## src/rtl/cmd_arb_pkg.sv

```systemverilog
// Shared definitions for the command arbiter.
//   - FSM state encodings for the latch sequencer
//   - Command field positions used to recognise a "run start" command
//   - is_run_start(): helper that decodes the run-start condition
package cmd_arb_pkg;

  typedef enum logic [1:0] {
    ST_IDLE  = 2'd0,
    ST_SETUP = 2'd1,
    ST_PULSE = 2'd2,
    ST_GAP   = 2'd3
  } arb_state_e;

  // Command section field [31:30] and the run-start flag in bit 29
  localparam logic [1:0] CMD_SECTION_RUN   = 2'b11;
  localparam int         CMD_SECTION_HI    = 31;
  localparam int         CMD_SECTION_LO    = 30;
  localparam int         CMD_RUN_START_BIT = 29;

  function automatic logic is_run_start(input logic [31:0] cmd);
    return (cmd[CMD_SECTION_HI:CMD_SECTION_LO] == CMD_SECTION_RUN) &&
           cmd[CMD_RUN_START_BIT];
  endfunction

endpackage

```

## src/rtl/cmd_arbiter_rr_pick.sv

```systemverilog
// rr_pick: combinational round-robin one-hot picker.
// Ports:
//   req   in  NUM_REQ : request vector
//   ptr   in  2       : index of the previous winner; search starts at ptr+1
//   mask  in  NUM_REQ : requests allowed to win (all ones when unrestricted)
//   grant out NUM_REQ : one-hot grant, zero when no masked request is set
module rr_pick #(
  parameter int NUM_REQ = 2
) (
  input  logic [NUM_REQ-1:0] req,
  input  logic [1:0]         ptr,
  input  logic [NUM_REQ-1:0] mask,
  output logic [NUM_REQ-1:0] grant
);

  always_comb begin
    logic [NUM_REQ-1:0] req_m;
    logic               found;
    int                 idx;
    req_m = req & mask;
    grant = '0;
    found = 1'b0;
    idx   = 0;
    // Visit candidates in order ptr+1, ptr+2, ... wrapping at NUM_REQ;
    // the first masked request seen wins.
    for (int k = 1; k <= NUM_REQ; k++) begin
      idx = int'(ptr) + k;
      if (idx >= NUM_REQ) idx = idx - NUM_REQ;
      for (int j = 0; j < NUM_REQ; j++) begin
        if (!found && (j == idx) && req_m[j]) begin
          grant[j] = 1'b1;
          found    = 1'b1;
        end
      end
    end
  end

endmodule

```

## src/rtl/cmd_arbiter.sv

```systemverilog
// cmd_arbiter: shares the 32-bit controller command port between NUM_REQ
// sources. One command is accepted at a time in round-robin order, driven on
// cmd_data, then strobed with a single clean latch_data pulse framed by a
// one-cycle setup and a GAP_CYCLES recovery gap.
//
// Optional feature: define CMD_ARB_RUN_LOCK_EN to enable the run-lock. A run
// start command (section 2'b11, bit 29 set) locks the arbiter to its sender
// until that sender issues any other command. Without the macro the arbiter
// is pure round-robin and lock_active is tied low.
//
// Ports:
//   clock       in  1           system clock, rising edge
//   reset_n     in  1           asynchronous active-low reset
//   req_valid   in  NUM_REQ     requester i offers a command
//   req_data    in  32*NUM_REQ  command of requester i in [32i+31:32i]
//   req_ready   out NUM_REQ     one-hot accept (IDLE only)
//   cmd_data    out 32          registered command to the controller
//   latch_data  out 1           registered latch strobe
//   grant_id    out 2           index of the last accepted requester
//   busy        out 1           high in any state other than IDLE
//   lock_active out 1           run-lock held
module cmd_arbiter
  import cmd_arb_pkg::*;
#(
  parameter int NUM_REQ      = 2,
  parameter int PULSE_CYCLES = 2,
  parameter int GAP_CYCLES   = 2
) (
  input  logic                  clock,
  input  logic                  reset_n,
  input  logic [NUM_REQ-1:0]    req_valid,
  input  logic [32*NUM_REQ-1:0] req_data,
  output logic [NUM_REQ-1:0]    req_ready,
  output logic [31:0]           cmd_data,
  output logic                  latch_data,
  output logic [1:0]            grant_id,
  output logic                  busy,
  output logic                  lock_active
);

  localparam int MAX_CYC = (PULSE_CYCLES > GAP_CYCLES) ? PULSE_CYCLES : GAP_CYCLES;
  localparam int CNT_W   = $clog2(MAX_CYC + 1);
  localparam logic [CNT_W-1:0] PULSE_LOAD = CNT_W'(PULSE_CYCLES - 1);
  localparam logic [CNT_W-1:0] GAP_LOAD   = CNT_W'(GAP_CYCLES - 1);
  localparam logic [1:0]       PTR_RST    = 2'(NUM_REQ - 1);

  arb_state_e         state_q, state_d;
  logic [CNT_W-1:0]   cnt_q, cnt_d;
  logic [31:0]        cmd_q, cmd_d;
  logic               latch_q, latch_d;
  logic [1:0]         grant_q, grant_d;
  logic [1:0]         ptr_q, ptr_d;

  logic [NUM_REQ-1:0] lock_mask;
  logic [NUM_REQ-1:0] pick;
  logic [1:0]         win_idx;
  logic [31:0]        win_cmd;
  logic               transfer;

`ifdef CMD_ARB_RUN_LOCK_EN
  logic       lock_q, lock_d;
  logic [1:0] owner_q, owner_d;

  // While locked only the owner may be picked.
  always_comb begin
    lock_mask = '0;
    for (int j = 0; j < NUM_REQ; j++) begin
      lock_mask[j] = !lock_q || (2'(j) == owner_q);
    end
  end

  assign lock_active = lock_q;

  always_ff @(posedge clock or negedge reset_n) begin
    if (!reset_n) begin
      lock_q  <= 1'b0;
      owner_q <= 2'd0;
    end else begin
      lock_q  <= lock_d;
      owner_q <= owner_d;
    end
  end
`else
  assign lock_mask   = '1;
  assign lock_active = 1'b0;
`endif

  rr_pick #(
    .NUM_REQ (NUM_REQ)
  ) u_rr_pick (
    .req   (req_valid),
    .ptr   (ptr_q),
    .mask  (lock_mask),
    .grant (pick)
  );

  // Offer the picked requester only while idle; held low during reset so
  // nothing appears accepted while the flops are cleared.
  always_comb begin
    req_ready = '0;
    if ((state_q == ST_IDLE) && reset_n) req_ready = pick;
  end

  assign transfer = |(req_valid & req_ready);

  // Decode the one-hot pick into an index and select its command word.
  always_comb begin
    win_idx = 2'd0;
    win_cmd = '0;
    for (int j = 0; j < NUM_REQ; j++) begin
      if (pick[j]) begin
        win_idx = 2'(j);
        win_cmd = req_data[j*32 +: 32];
      end
    end
  end

  always_comb begin
    state_d = state_q;
    cnt_d   = cnt_q;
    cmd_d   = cmd_q;
    latch_d = latch_q;
    grant_d = grant_q;
    ptr_d   = ptr_q;
`ifdef CMD_ARB_RUN_LOCK_EN
    lock_d  = lock_q;
    owner_d = owner_q;
`endif
    case (state_q)
      ST_IDLE: begin
        if (transfer) begin
          cmd_d   = win_cmd;
          grant_d = win_idx;
          ptr_d   = win_idx;
          state_d = ST_SETUP;
`ifdef CMD_ARB_RUN_LOCK_EN
          if (is_run_start(win_cmd)) begin
            lock_d  = 1'b1;
            owner_d = win_idx;
          end else if (lock_q && (owner_q == win_idx)) begin
            lock_d  = 1'b0;
          end
`endif
        end
      end
      ST_SETUP: begin
        // cmd_data has been stable one cycle; raise the strobe.
        state_d = ST_PULSE;
        latch_d = 1'b1;
        cnt_d   = PULSE_LOAD;
      end
      ST_PULSE: begin
        if (cnt_q == '0) begin
          state_d = ST_GAP;
          latch_d = 1'b0;
          cnt_d   = GAP_LOAD;
        end else begin
          cnt_d   = cnt_q - CNT_W'(1);
        end
      end
      ST_GAP: begin
        if (cnt_q == '0) begin
          state_d = ST_IDLE;
        end else begin
          cnt_d   = cnt_q - CNT_W'(1);
        end
      end
      default: begin
        state_d = ST_IDLE;
        latch_d = 1'b0;
      end
    endcase
  end

  always_ff @(posedge clock or negedge reset_n) begin
    if (!reset_n) begin
      state_q <= ST_IDLE;
      cnt_q   <= '0;
      cmd_q   <= '0;
      latch_q <= 1'b0;
      grant_q <= 2'd0;
      ptr_q   <= PTR_RST;
    end else begin
      state_q <= state_d;
      cnt_q   <= cnt_d;
      cmd_q   <= cmd_d;
      latch_q <= latch_d;
      grant_q <= grant_d;
      ptr_q   <= ptr_d;
    end
  end

  assign cmd_data   = cmd_q;
  assign latch_data = latch_q;
  assign grant_id   = grant_q;
  assign busy       = (state_q != ST_IDLE);

endmodule

```

## config.mk

```make
export PLATFORM = ihp-sg13g2
export DESIGN_NAME = cmd_arbiter
export DESIGN_NICKNAME = d
export VERILOG_FILES = /design/src/rtl/cmd_arb_pkg.sv /design/src/rtl/cmd_arbiter_rr_pick.sv /design/src/rtl/cmd_arbiter.sv
export SDC_FILE = /design/constraint.sdc
export NUM_CORES = 1
export LEC_CHECK = 0
export BUFFER_PORTS_ARGS = -buffer_cell sg13g2_buf_2
export CORE_ASPECT_RATIO = 0.7
export CORE_MARGIN = 30
export CORE_UTILIZATION = 44
export DETAILED_ROUTE_END_ITERATION = 8
export MAX_ROUTING_LAYER = Metal4
export PLACE_DENSITY = 0.85
export SYNTH_ARGS = -nofsm -noshare
export SYNTH_HDL_FRONTEND = slang
export SYNTH_SLANG_ARGS = --single-unit
```

## constraint.sdc

```tcl
create_clock -name clock -period 1.77 [get_ports clock]
set_clock_uncertainty 0.2 [all_clocks]
set_input_delay 0.177 -clock clock [delete_from_list [all_inputs] [get_ports clock]]
set_output_delay 0.177 -clock clock [all_outputs]
set_load 0.02 [all_outputs]
```

==> flow_summary.ini, run 1 <==
[status]
outcome = finished, violations left
violations = hold timing

[die]
dieArea_um2 = 21400
row_count = 18
tap-cell-count = 0
die_w_um = 163
io_pins = 107
core-area_um2 = 6960
start_util = 0.466
die_y_um = 132

[cts]
cts_max_level = 3
cts_setup_buffers = 0
clockBufferDepth = 2
ctsRootBufferMaster = buf_4
cts_tree = built
clk_latency_ps = 220
cts_made_buffers = 9
path_clk_slew_ps = 40
cts_sinks = 39

[timing]
slew_violations = 0
worst_pin_slew_ps = 218
fmax_ghz = 0.619
drv_fanout = 0
setup_viol = 0
period_share = 0.913
hold_viol = 1
fin_setup_tns_ps = 0
hold_slack_ps = -5.31
rsz0062_at_grt = no
relSlewSlack = 0.913
layout_min_cycle_time_ps = 1620

[global_route]
grt_max_degree = 9
grt-ovfl-total = 0
antenna_found_initial = 0
grt_usage = 0.0959
grt_pass1_wl_mm = 16.0
grt_pass1_vias = 2108

[min_path]
hp-class = in -> reg
hp-start = req_data[24]

[place]
dp_hpwl_mm = 8.29
gp_congestion = 0.702
dp.cells = 302
portBuffers = 104

[synth]
yosysSeqAreaShare = 0.590
syn_avg_cell_area_um2 = 17.6
synth_cells = 184
synth.distinct_cells = 21
synth_top_area_frac = 0.590
synth_flop_cell = dfrbpq_1
ys_ff_latch = 39
synth_most_common_cell = dfrbpq_1
netlist_top_cells_count = 39 x dfrbpq_1, 35 x o21ai_1, 33 x a22oi_1, 33 x nand2_1
yosys.area.top_type = dfrbpq_1
syn_area_um2 = 3240
synth.area.top_cells = dfrbpq_1 59%, a22oi_1 11%, o21ai_1 9.8%
ys.warnings.count = 1

[worst_setup_path]
cp_slowest_cell = dlygate4sd3_1
critPathKind = reg -> reg
worstPathRequired_ps = 1660
critPathMaxFanout = 8
startpoint = ptr_q[0]
reg2reg_from = ptr_q[0]
timing.critical_path.to_type = flip-flop
crit_path_cell_trace = nand2b_1 -> and2_2 -> buf_1 -> buf_2 -> a22oi_1 -> dlygate4sd3_1 -> o21ai_1
max_stage_delay_ps = 400
crit_arrival_ps = 1510
cp-start-kind = flip-flop

[cells_and_area]
multi_input_area_um2 = 1110
syn_to_final_growth_pct = 65.4
n_fill_cell = 280
fin_cells = 372
antennaDiodeCount = 0
layout-drive-gt1-share = 0.325
fin_nets = 441
layout.area.seq_um2 = 1910

[drt]
metal3_length_mm = 4.66
detail-route-antenna-nets = 0
drcViolationCount = 0
vias = 2102
drt-metal2-wl_mm = 6.23
top_layer = Metal4
post_drt_wl_per_cell_um = 30.2
drtPass1Iterations = 4
drt_wl_total_mm = 11.2
wl_metal4_um = 329
drt-initial-drc-count = 159
vias_per_cell = 5.65

[pwr]
cellLeakagePower_nw = 152
ir_worst_vdd_mv = 10.7
powerDensity_nw_per_um2 = 669

[flow_run]
max_cap_violations = 0
-- worst paths after layout --
| kind | to | slack, ps | depth (start not counted) |
|---|---|---|---|
| setup reg to reg | cmd_data[0] | 150 | 7 |
| max in group asynchronous | cmd_data[26] | 510 | 4 |
| hold reg to reg | cmd_data[24] | 80 | 2 |
| setup / recovery | cmd_data[0] | 150 | 7 |
| hold / removal | cmd_data[24] | -5 | 3 |
| min in group asynchronous | cmd_data[9] | 340 | 2 |
-- cells by family (layout without fill, tap and decap cells) --
kind of cell,count (synthesis),in the layout,share of synthesized area
compound gates,74,74,0.229
simple gates,46,46,0.109
flops,39,39,0.590
buf+inv,23,210,0.0655
other cells,1,2,0.00224
xor+xnor,1,1,0.00448
-- critical path: cells and delay by family (launching register included) --
kind	cells	cell delay, ps
and+or+nand+nor	2	240
DFF	1	210
buffers and inverters	3	650
AOI/OAI and AO/OA	2	170
-- state kept, by name (all words and copies together) (netlist names) --
signal      count
cmd_data       32
state_q         2
grant_id        1
latch_data      1
ptr_q           1
cnt_q           2
-- report_power, final --
part / internal (mW) / switching [mW]
Sequential: 1.78 / 0.151
Combinational: 0.577 / 0.703
Clock: 0.188 / 0.184
-- area by class of cell --
cell class,count,area share
inverter,7,0.00711
sequential,39,0.356
tie,2,0.00271
timing repair buffer,193,0.401
multi-input combinational,121,0.208
clock buffer,9,0.0244
clock inverter,1,0.00102
-- routing by layer --
layer   vias up  global-route usage
Metal2      990               0.179
Metal3       59               0.106
Metal1     1053                   -
Metal5        -                   -
Metal4        0                   0
-- stage by stage --
stage | setup WS, ps | utilization | instance area (µm²) | power [mW] | hold slack, ps
finish | 155 | 0.770 | 5360 | 3.59 | -5.31
floorplan | 695 | - | 3250 | 2.52 | 62.9
CTS | 86.2 | 0.769 | 5350 | 3.60 | 2.78
global placement | 487 | 0.609 | 4240 | 3.01 | 72.3
detailed placement | 424 | 0.609 | 4240 | 3.06 | 77.3
global route | 40.8 | 0.770 | 5360 | 3.77 | 12.3
-- cell usage in the layout (no fill, tap or decap) --
| cell | Yosys | routed |
|---|---|---|
| tielo | 1 | 2 |
| or2_1 | 1 | 1 |
| nand2b_1 | 3 | 3 |
| and2_1 | 2 | 1 |
| nand3_1 | 1 | 1 |
| a21oi_1 | 3 | 3 |
| a21o_1 | 2 | 2 |
| buf_1 | 7 | 24 |
| nand2_1 | 33 | 33 |
| a21oi_2 | 1 | 1 |
| buf_2 | 3 | 108 |
| nor2_2 | 1 | 1 |
| and2_2 | 0 | 1 |
| inv_1 | 7 | 8 |
| a22oi_1 | 33 | 33 |
| buf_4 | 5 | 10 |
| dfrbpq_1 | 39 | 39 |
| xnor2_1 | 1 | 1 |
| o21ai_1 | 35 | 35 |
| dlygate4sd3_1 | 0 | 60 |
| nor2_1 | 4 | 4 |
| nor2b_1 | 1 | 1 |
-- timing repair --
action,in CTS,in global routing
setup endpoints to repair,0,20
hold buffers,60,0
resized for setup,0,4
endpoints found under the hold margin,34,0
Note: power is estimated with default switching activity, not from simulation.
==> run 2, diff against run 1 <==
RECOVER_POWER = 50   (was unset)
==> flow_summary.ini, run 2 (same netlist as run 1, synthesis figures left out) <==
[worst_setup_path]
critPathMaxFanout = 8
timing.critical_path.to_type = flip-flop
critPathKind = reg -> reg
cp-start-kind = flip-flop
crit_arrival_ps = 1510
startpoint = ptr_q[0]
reg2reg_from = ptr_q[0]
worstPathRequired_ps = 1660
r2r_setup_slack_ps = 150

[cells_and_area]
final_util = 0.761
largest_reg_flops = 32
syn_to_final_growth_pct = 63.3
final_cell_mix = 73 x buf_2, 60 x dlygate4sd3_1, 59 x buf_1
antennaDiodeCount = 0
fin_nets = 441
n_fill_cell = 312
final_common_cell = buf_2
layout-drive-gt1-share = 0.228
stdcell_area_um2 = 5290
fin_cells = 372

[pwr]
powerDensity_nw_per_um2 = 662
clkPwrFrac = 0.107
switching_share = 0.294
p_int_mw = 2.47
p_switching_mw = 1.03
cellLeakagePower_nw = 150
p_comb_frac = 0.343
pwr-share-seq = 0.550
ir_worst_vdd_mv = 11.3

[drt]
post_drt_wl_per_cell_um = 30.1
drt-metal2-wl_mm = 6.16
metal3_length_mm = 4.67
wl_metal4_um = 380
drcViolationCount = 0
vias_per_cell = 5.66
vias = 2107
drt_wl_total_mm = 11.2
drt-initial-drc-count = 168
drtPass1Iterations = 4
detail-route-antenna-nets = 0

[cts]
path_clk_slew_ps = 40
cts_tree = built
cts_max_level = 3
ctsRootBufferMaster = buf_4
cts_sinks = 39
cts_made_buffers = 9
cts_setup_buffers = 0
clockBufferDepth = 2
clk_latency_ps = 220

[die]
dieArea_um2 = 21400
row_count = 18
start_util = 0.466
die_w_um = 163
core-area_um2 = 6960
io_pins = 107
tap-cell-count = 0
die_y_um = 132

[place]
place_area_um2 = 4240
dp_hpwl_mm = 8.29
dp.cells = 302
gp_congestion = 0.702
portBuffers = 104

[global_route]
grt_pass1_vias = 2108
grt_pass1_wl_mm = 16.0
antenna_found_initial = 0
grt_usage = 0.0959
grt_max_degree = 9
grt-ovfl-total = 0

[timing]
fin_setup_tns_ps = 0
setup_viol = 0
fmax_ghz = 0.617
period_share = 0.915
slew_violations = 0
hold_viol = 1
rsz0062_at_grt = no
hold_slack_ps = -3.68
drv_fanout = 0
relSlewSlack = 0.911
layout_min_cycle_time_ps = 1620
worst_pin_slew_ps = 222

[status]
outcome = finished, violations left
violations = hold timing

[min_path]
hp-start = req_data[24]
hp-class = in -> reg

[flow_run]
max_cap_violations = 0
==> run 2: area by class of cell <==
class                      instances  area [µm²]  share of cell area
clock inverter                     1        5.44             0.00103
sequential                        39        1910               0.361
timing repair buffer             193        2080               0.394
inverter                           7        38.1             0.00720
clock buffer                       9         131              0.0247
tie                                2        14.5             0.00274
multi-input combinational        121        1110               0.209
==> run 2: power groups by stage <==
stage / Clock (mW) / Sequential [mW] / Combinational, mW
after floorplan: 0 / 2.14 / 0.386
after global placement: 0 / 1.93 / 1.07
after detailed placement: 0 / 1.95 / 1.11
after CTS: 0.385 / 1.94 / 1.28
after global routing: 0.412 / 1.96 / 1.32
final: 0.373 / 1.93 / 1.20
==> run 2: what timing repair did <==
item,4_1_cts,5_1_grt
hold buffers,60,0
hold endpoints to repair,34,0
resized for setup,0,4
endpoints found under the setup margin,0,20
==> run 2: final timing paths <==
check,to,depth (start not counted)
min,cmd_data[24],3
max,cmd_data[0],7
max in group asynchronous,cmd_data[26],4
min in group asynchronous,cmd_data[9],2
min reg2reg,cmd_data[24],2
max reg2reg,cmd_data[0],7
==> run 2: critical path, stage by stage, from the launching register on <==
cell,delay (ps)
dfrbpq_1,210
nand2b_1,90
and2_2,160
buf_1,110
buf_2,140
a22oi_1,80
dlygate4sd3_1,400
o21ai_1,90
==> run 2: routing by layer <==
layer | track usage | vias up | share of wire
Metal1 | - | 1053 | -
Metal4 | 0 | 0 | 0.034
Metal3 | 0.106 | 68 | 0.42
Metal2 | 0.179 | 986 | 0.55
Metal5 | - | - | 0
==> run 2: through the flow <==
step / power, mW / setup WS [ps] / hold slack, ps
2_1_floorplan: 2.52 / 695 / 62.9
3_3_place_gp: 3.01 / 487 / 72.3
3_5_place_dp: 3.06 / 424 / 77.3
4_1_cts: 3.60 / 86.2 / 2.78
5_1_grt: 3.69 / 40.8 / 12.2
6_report: 3.50 / 150 / -3.68
==> run 3, diff against run 2 <==
REMOVE_ABC_BUFFERS = 1   (was unset)
==> flow_summary.ini, run 3 (same netlist as run 1, synthesis figures left out) <==
[cells_and_area]
fin_nets = 439
stdcell_area_um2 = 5310
layout-drive-gt1-share = 0.246
largest_reg_flops = 32
antennaDiodeCount = 0
fin_cells = 370
syn_to_final_growth_pct = 63.8
final_common_cell = buf_2
final_cell_mix = 78 x buf_2, 62 x dlygate4sd3_1, 50 x buf_1
n_fill_cell = 298

[timing]
hold_slack_ps = 13.5
rsz0062_at_grt = no
fmax_ghz = 0.595
relSlewSlack = 0.921
slew_violations = 0
period_share = 0.950
setup_viol = 0
worst_pin_slew_ps = 199
drv_fanout = 0
fin_ws_ps = 88.5
hold_viol = 0
layout_min_cycle_time_ps = 1680

[place]
place_area_um2 = 4210
portBuffers = 104
dp.cells = 298
dp_hpwl_mm = 7.94
gp_congestion = 0.749
dp_slack_ps = 426

[die]
row_count = 18
die_w_um = 163
die_y_um = 132
io_pins = 107
start_util = 0.466
tap-cell-count = 0
core-area_um2 = 6960
dieArea_um2 = 21400

[worst_setup_path]
worstPathRequired_ps = 1670
timing.critical_path.to_type = flip-flop
critPathKind = in -> reg
max_stage_delay_ps = 410
cp_slowest_cell = dlygate4sd3_1
r2r_cells = 6
crit_path_cell_trace = dlygate4sd3_1 -> buf_2 -> inv_1 -> a21oi_2 -> buf_2 -> a22oi_1 -> dlygate4sd3_1 -> o21ai_1
r2r_setup_slack_ps = 210
crit_arrival_ps = 1580
cp-start-kind = primary input
critPathMaxFanout = 7

[global_route]
grt_usage = 0.0936
grt_pass1_vias = 2070
grt_max_degree = 9
grt_pass1_wl_mm = 15.7
antenna_found_initial = 0
grt-ovfl-total = 0

[min_path]
hp-class = in -> reg
hold-path-cell-count = 3

[cts]
path_clk_slew_ps = 40
cts_setup_buffers = 0
cts_sinks = 39
clk_latency_ps = 220
cts_tree = built
ctsRootBufferMaster = buf_4
clockBufferDepth = 2
cts_max_level = 3
cts_made_buffers = 9

[status]
outcome = finished, final reports clean

[flow_run]
max_cap_violations = 0

[drt]
drt_wl_total_mm = 11.0
drcViolationCount = 0
vias_per_cell = 5.48
wl_metal4_um = 234
top_layer = Metal4
post_drt_wl_per_cell_um = 29.8
drt-metal2-wl_mm = 5.90
metal3_length_mm = 4.87
detail-route-antenna-nets = 0
drt-initial-drc-count = 145
vias = 2027
drtPass1Iterations = 4

[pwr]
powerDensity_nw_per_um2 = 657
cellLeakagePower_nw = 152
total_power_mw = 3.49
ir_worst_vdd_mv = 5.80
-- run 3: changes by cell type in the layout (fill, tap and decap cells not counted) --
cell,previous run,this run
buf_1,59,50
buf_2,73,78
nor2_1,5,4
dlygate4sd3_1,60,62
nor2_2,0,1
-- run 3: worst paths after layout --
check,from,to
max in group asynchronous,reset_n,cmd_data[9]
hold / removal,req_data[24],cmd_data[24]
setup reg to reg,state_q[0],cmd_data[0]
min in group asynchronous,reset_n,grant_id[0]
setup / recovery,req_valid[0],cmd_data[30]
hold reg to reg,cmd_data[31],cmd_data[31]
-- run 3: through the flow --
step	TNS, ps	util
final	0	0.763
after detailed placement	0	0.606
after CTS	0	0.768
after global placement	0	0.606
after global routing	0	0.763
after floorplan	-14420	-
-- run 3: worst max-delay path: cells and delay by family --
kind	cells	cell delay (ps)
buffers and inverters	5	1060
AOI/OAI and AO/OA	3	340
-- run 3: what timing repair did --
item / in CTS / in global routing
hold buffers: 61 / 1
gates resized for setup: 0 / 6
endpoints found under the setup margin: 0 / 10
endpoints found under the hold margin: 36 / 1
-- run 3: where the power goes --
group	total [mW]	internal, mW	switching (mW)
Combinational	1.19	0.504	0.685
Sequential	1.93	1.78	0.142
Clock	0.371	0.188	0.183
-- run 3: final cells by class --
class / count / area [µm²] / area share
timing repair buffer: 191 / 2100 / 0.395
sequential: 39 / 1910 / 0.360
multi-input combinational: 121 / 1110 / 0.210
clock buffer: 9 / 131 / 0.0246
inverter: 7 / 38.1 / 0.00718
tie: 2 / 14.5 / 0.00273
clock inverter: 1 / 5.44 / 0.00103
-- run 3: layer usage --
metal	track usage	vias to the layer above
Metal1	-	1048
Metal2	0.166	935
Metal4	0	0
Metal3	0.110	44
Metal5	-	-
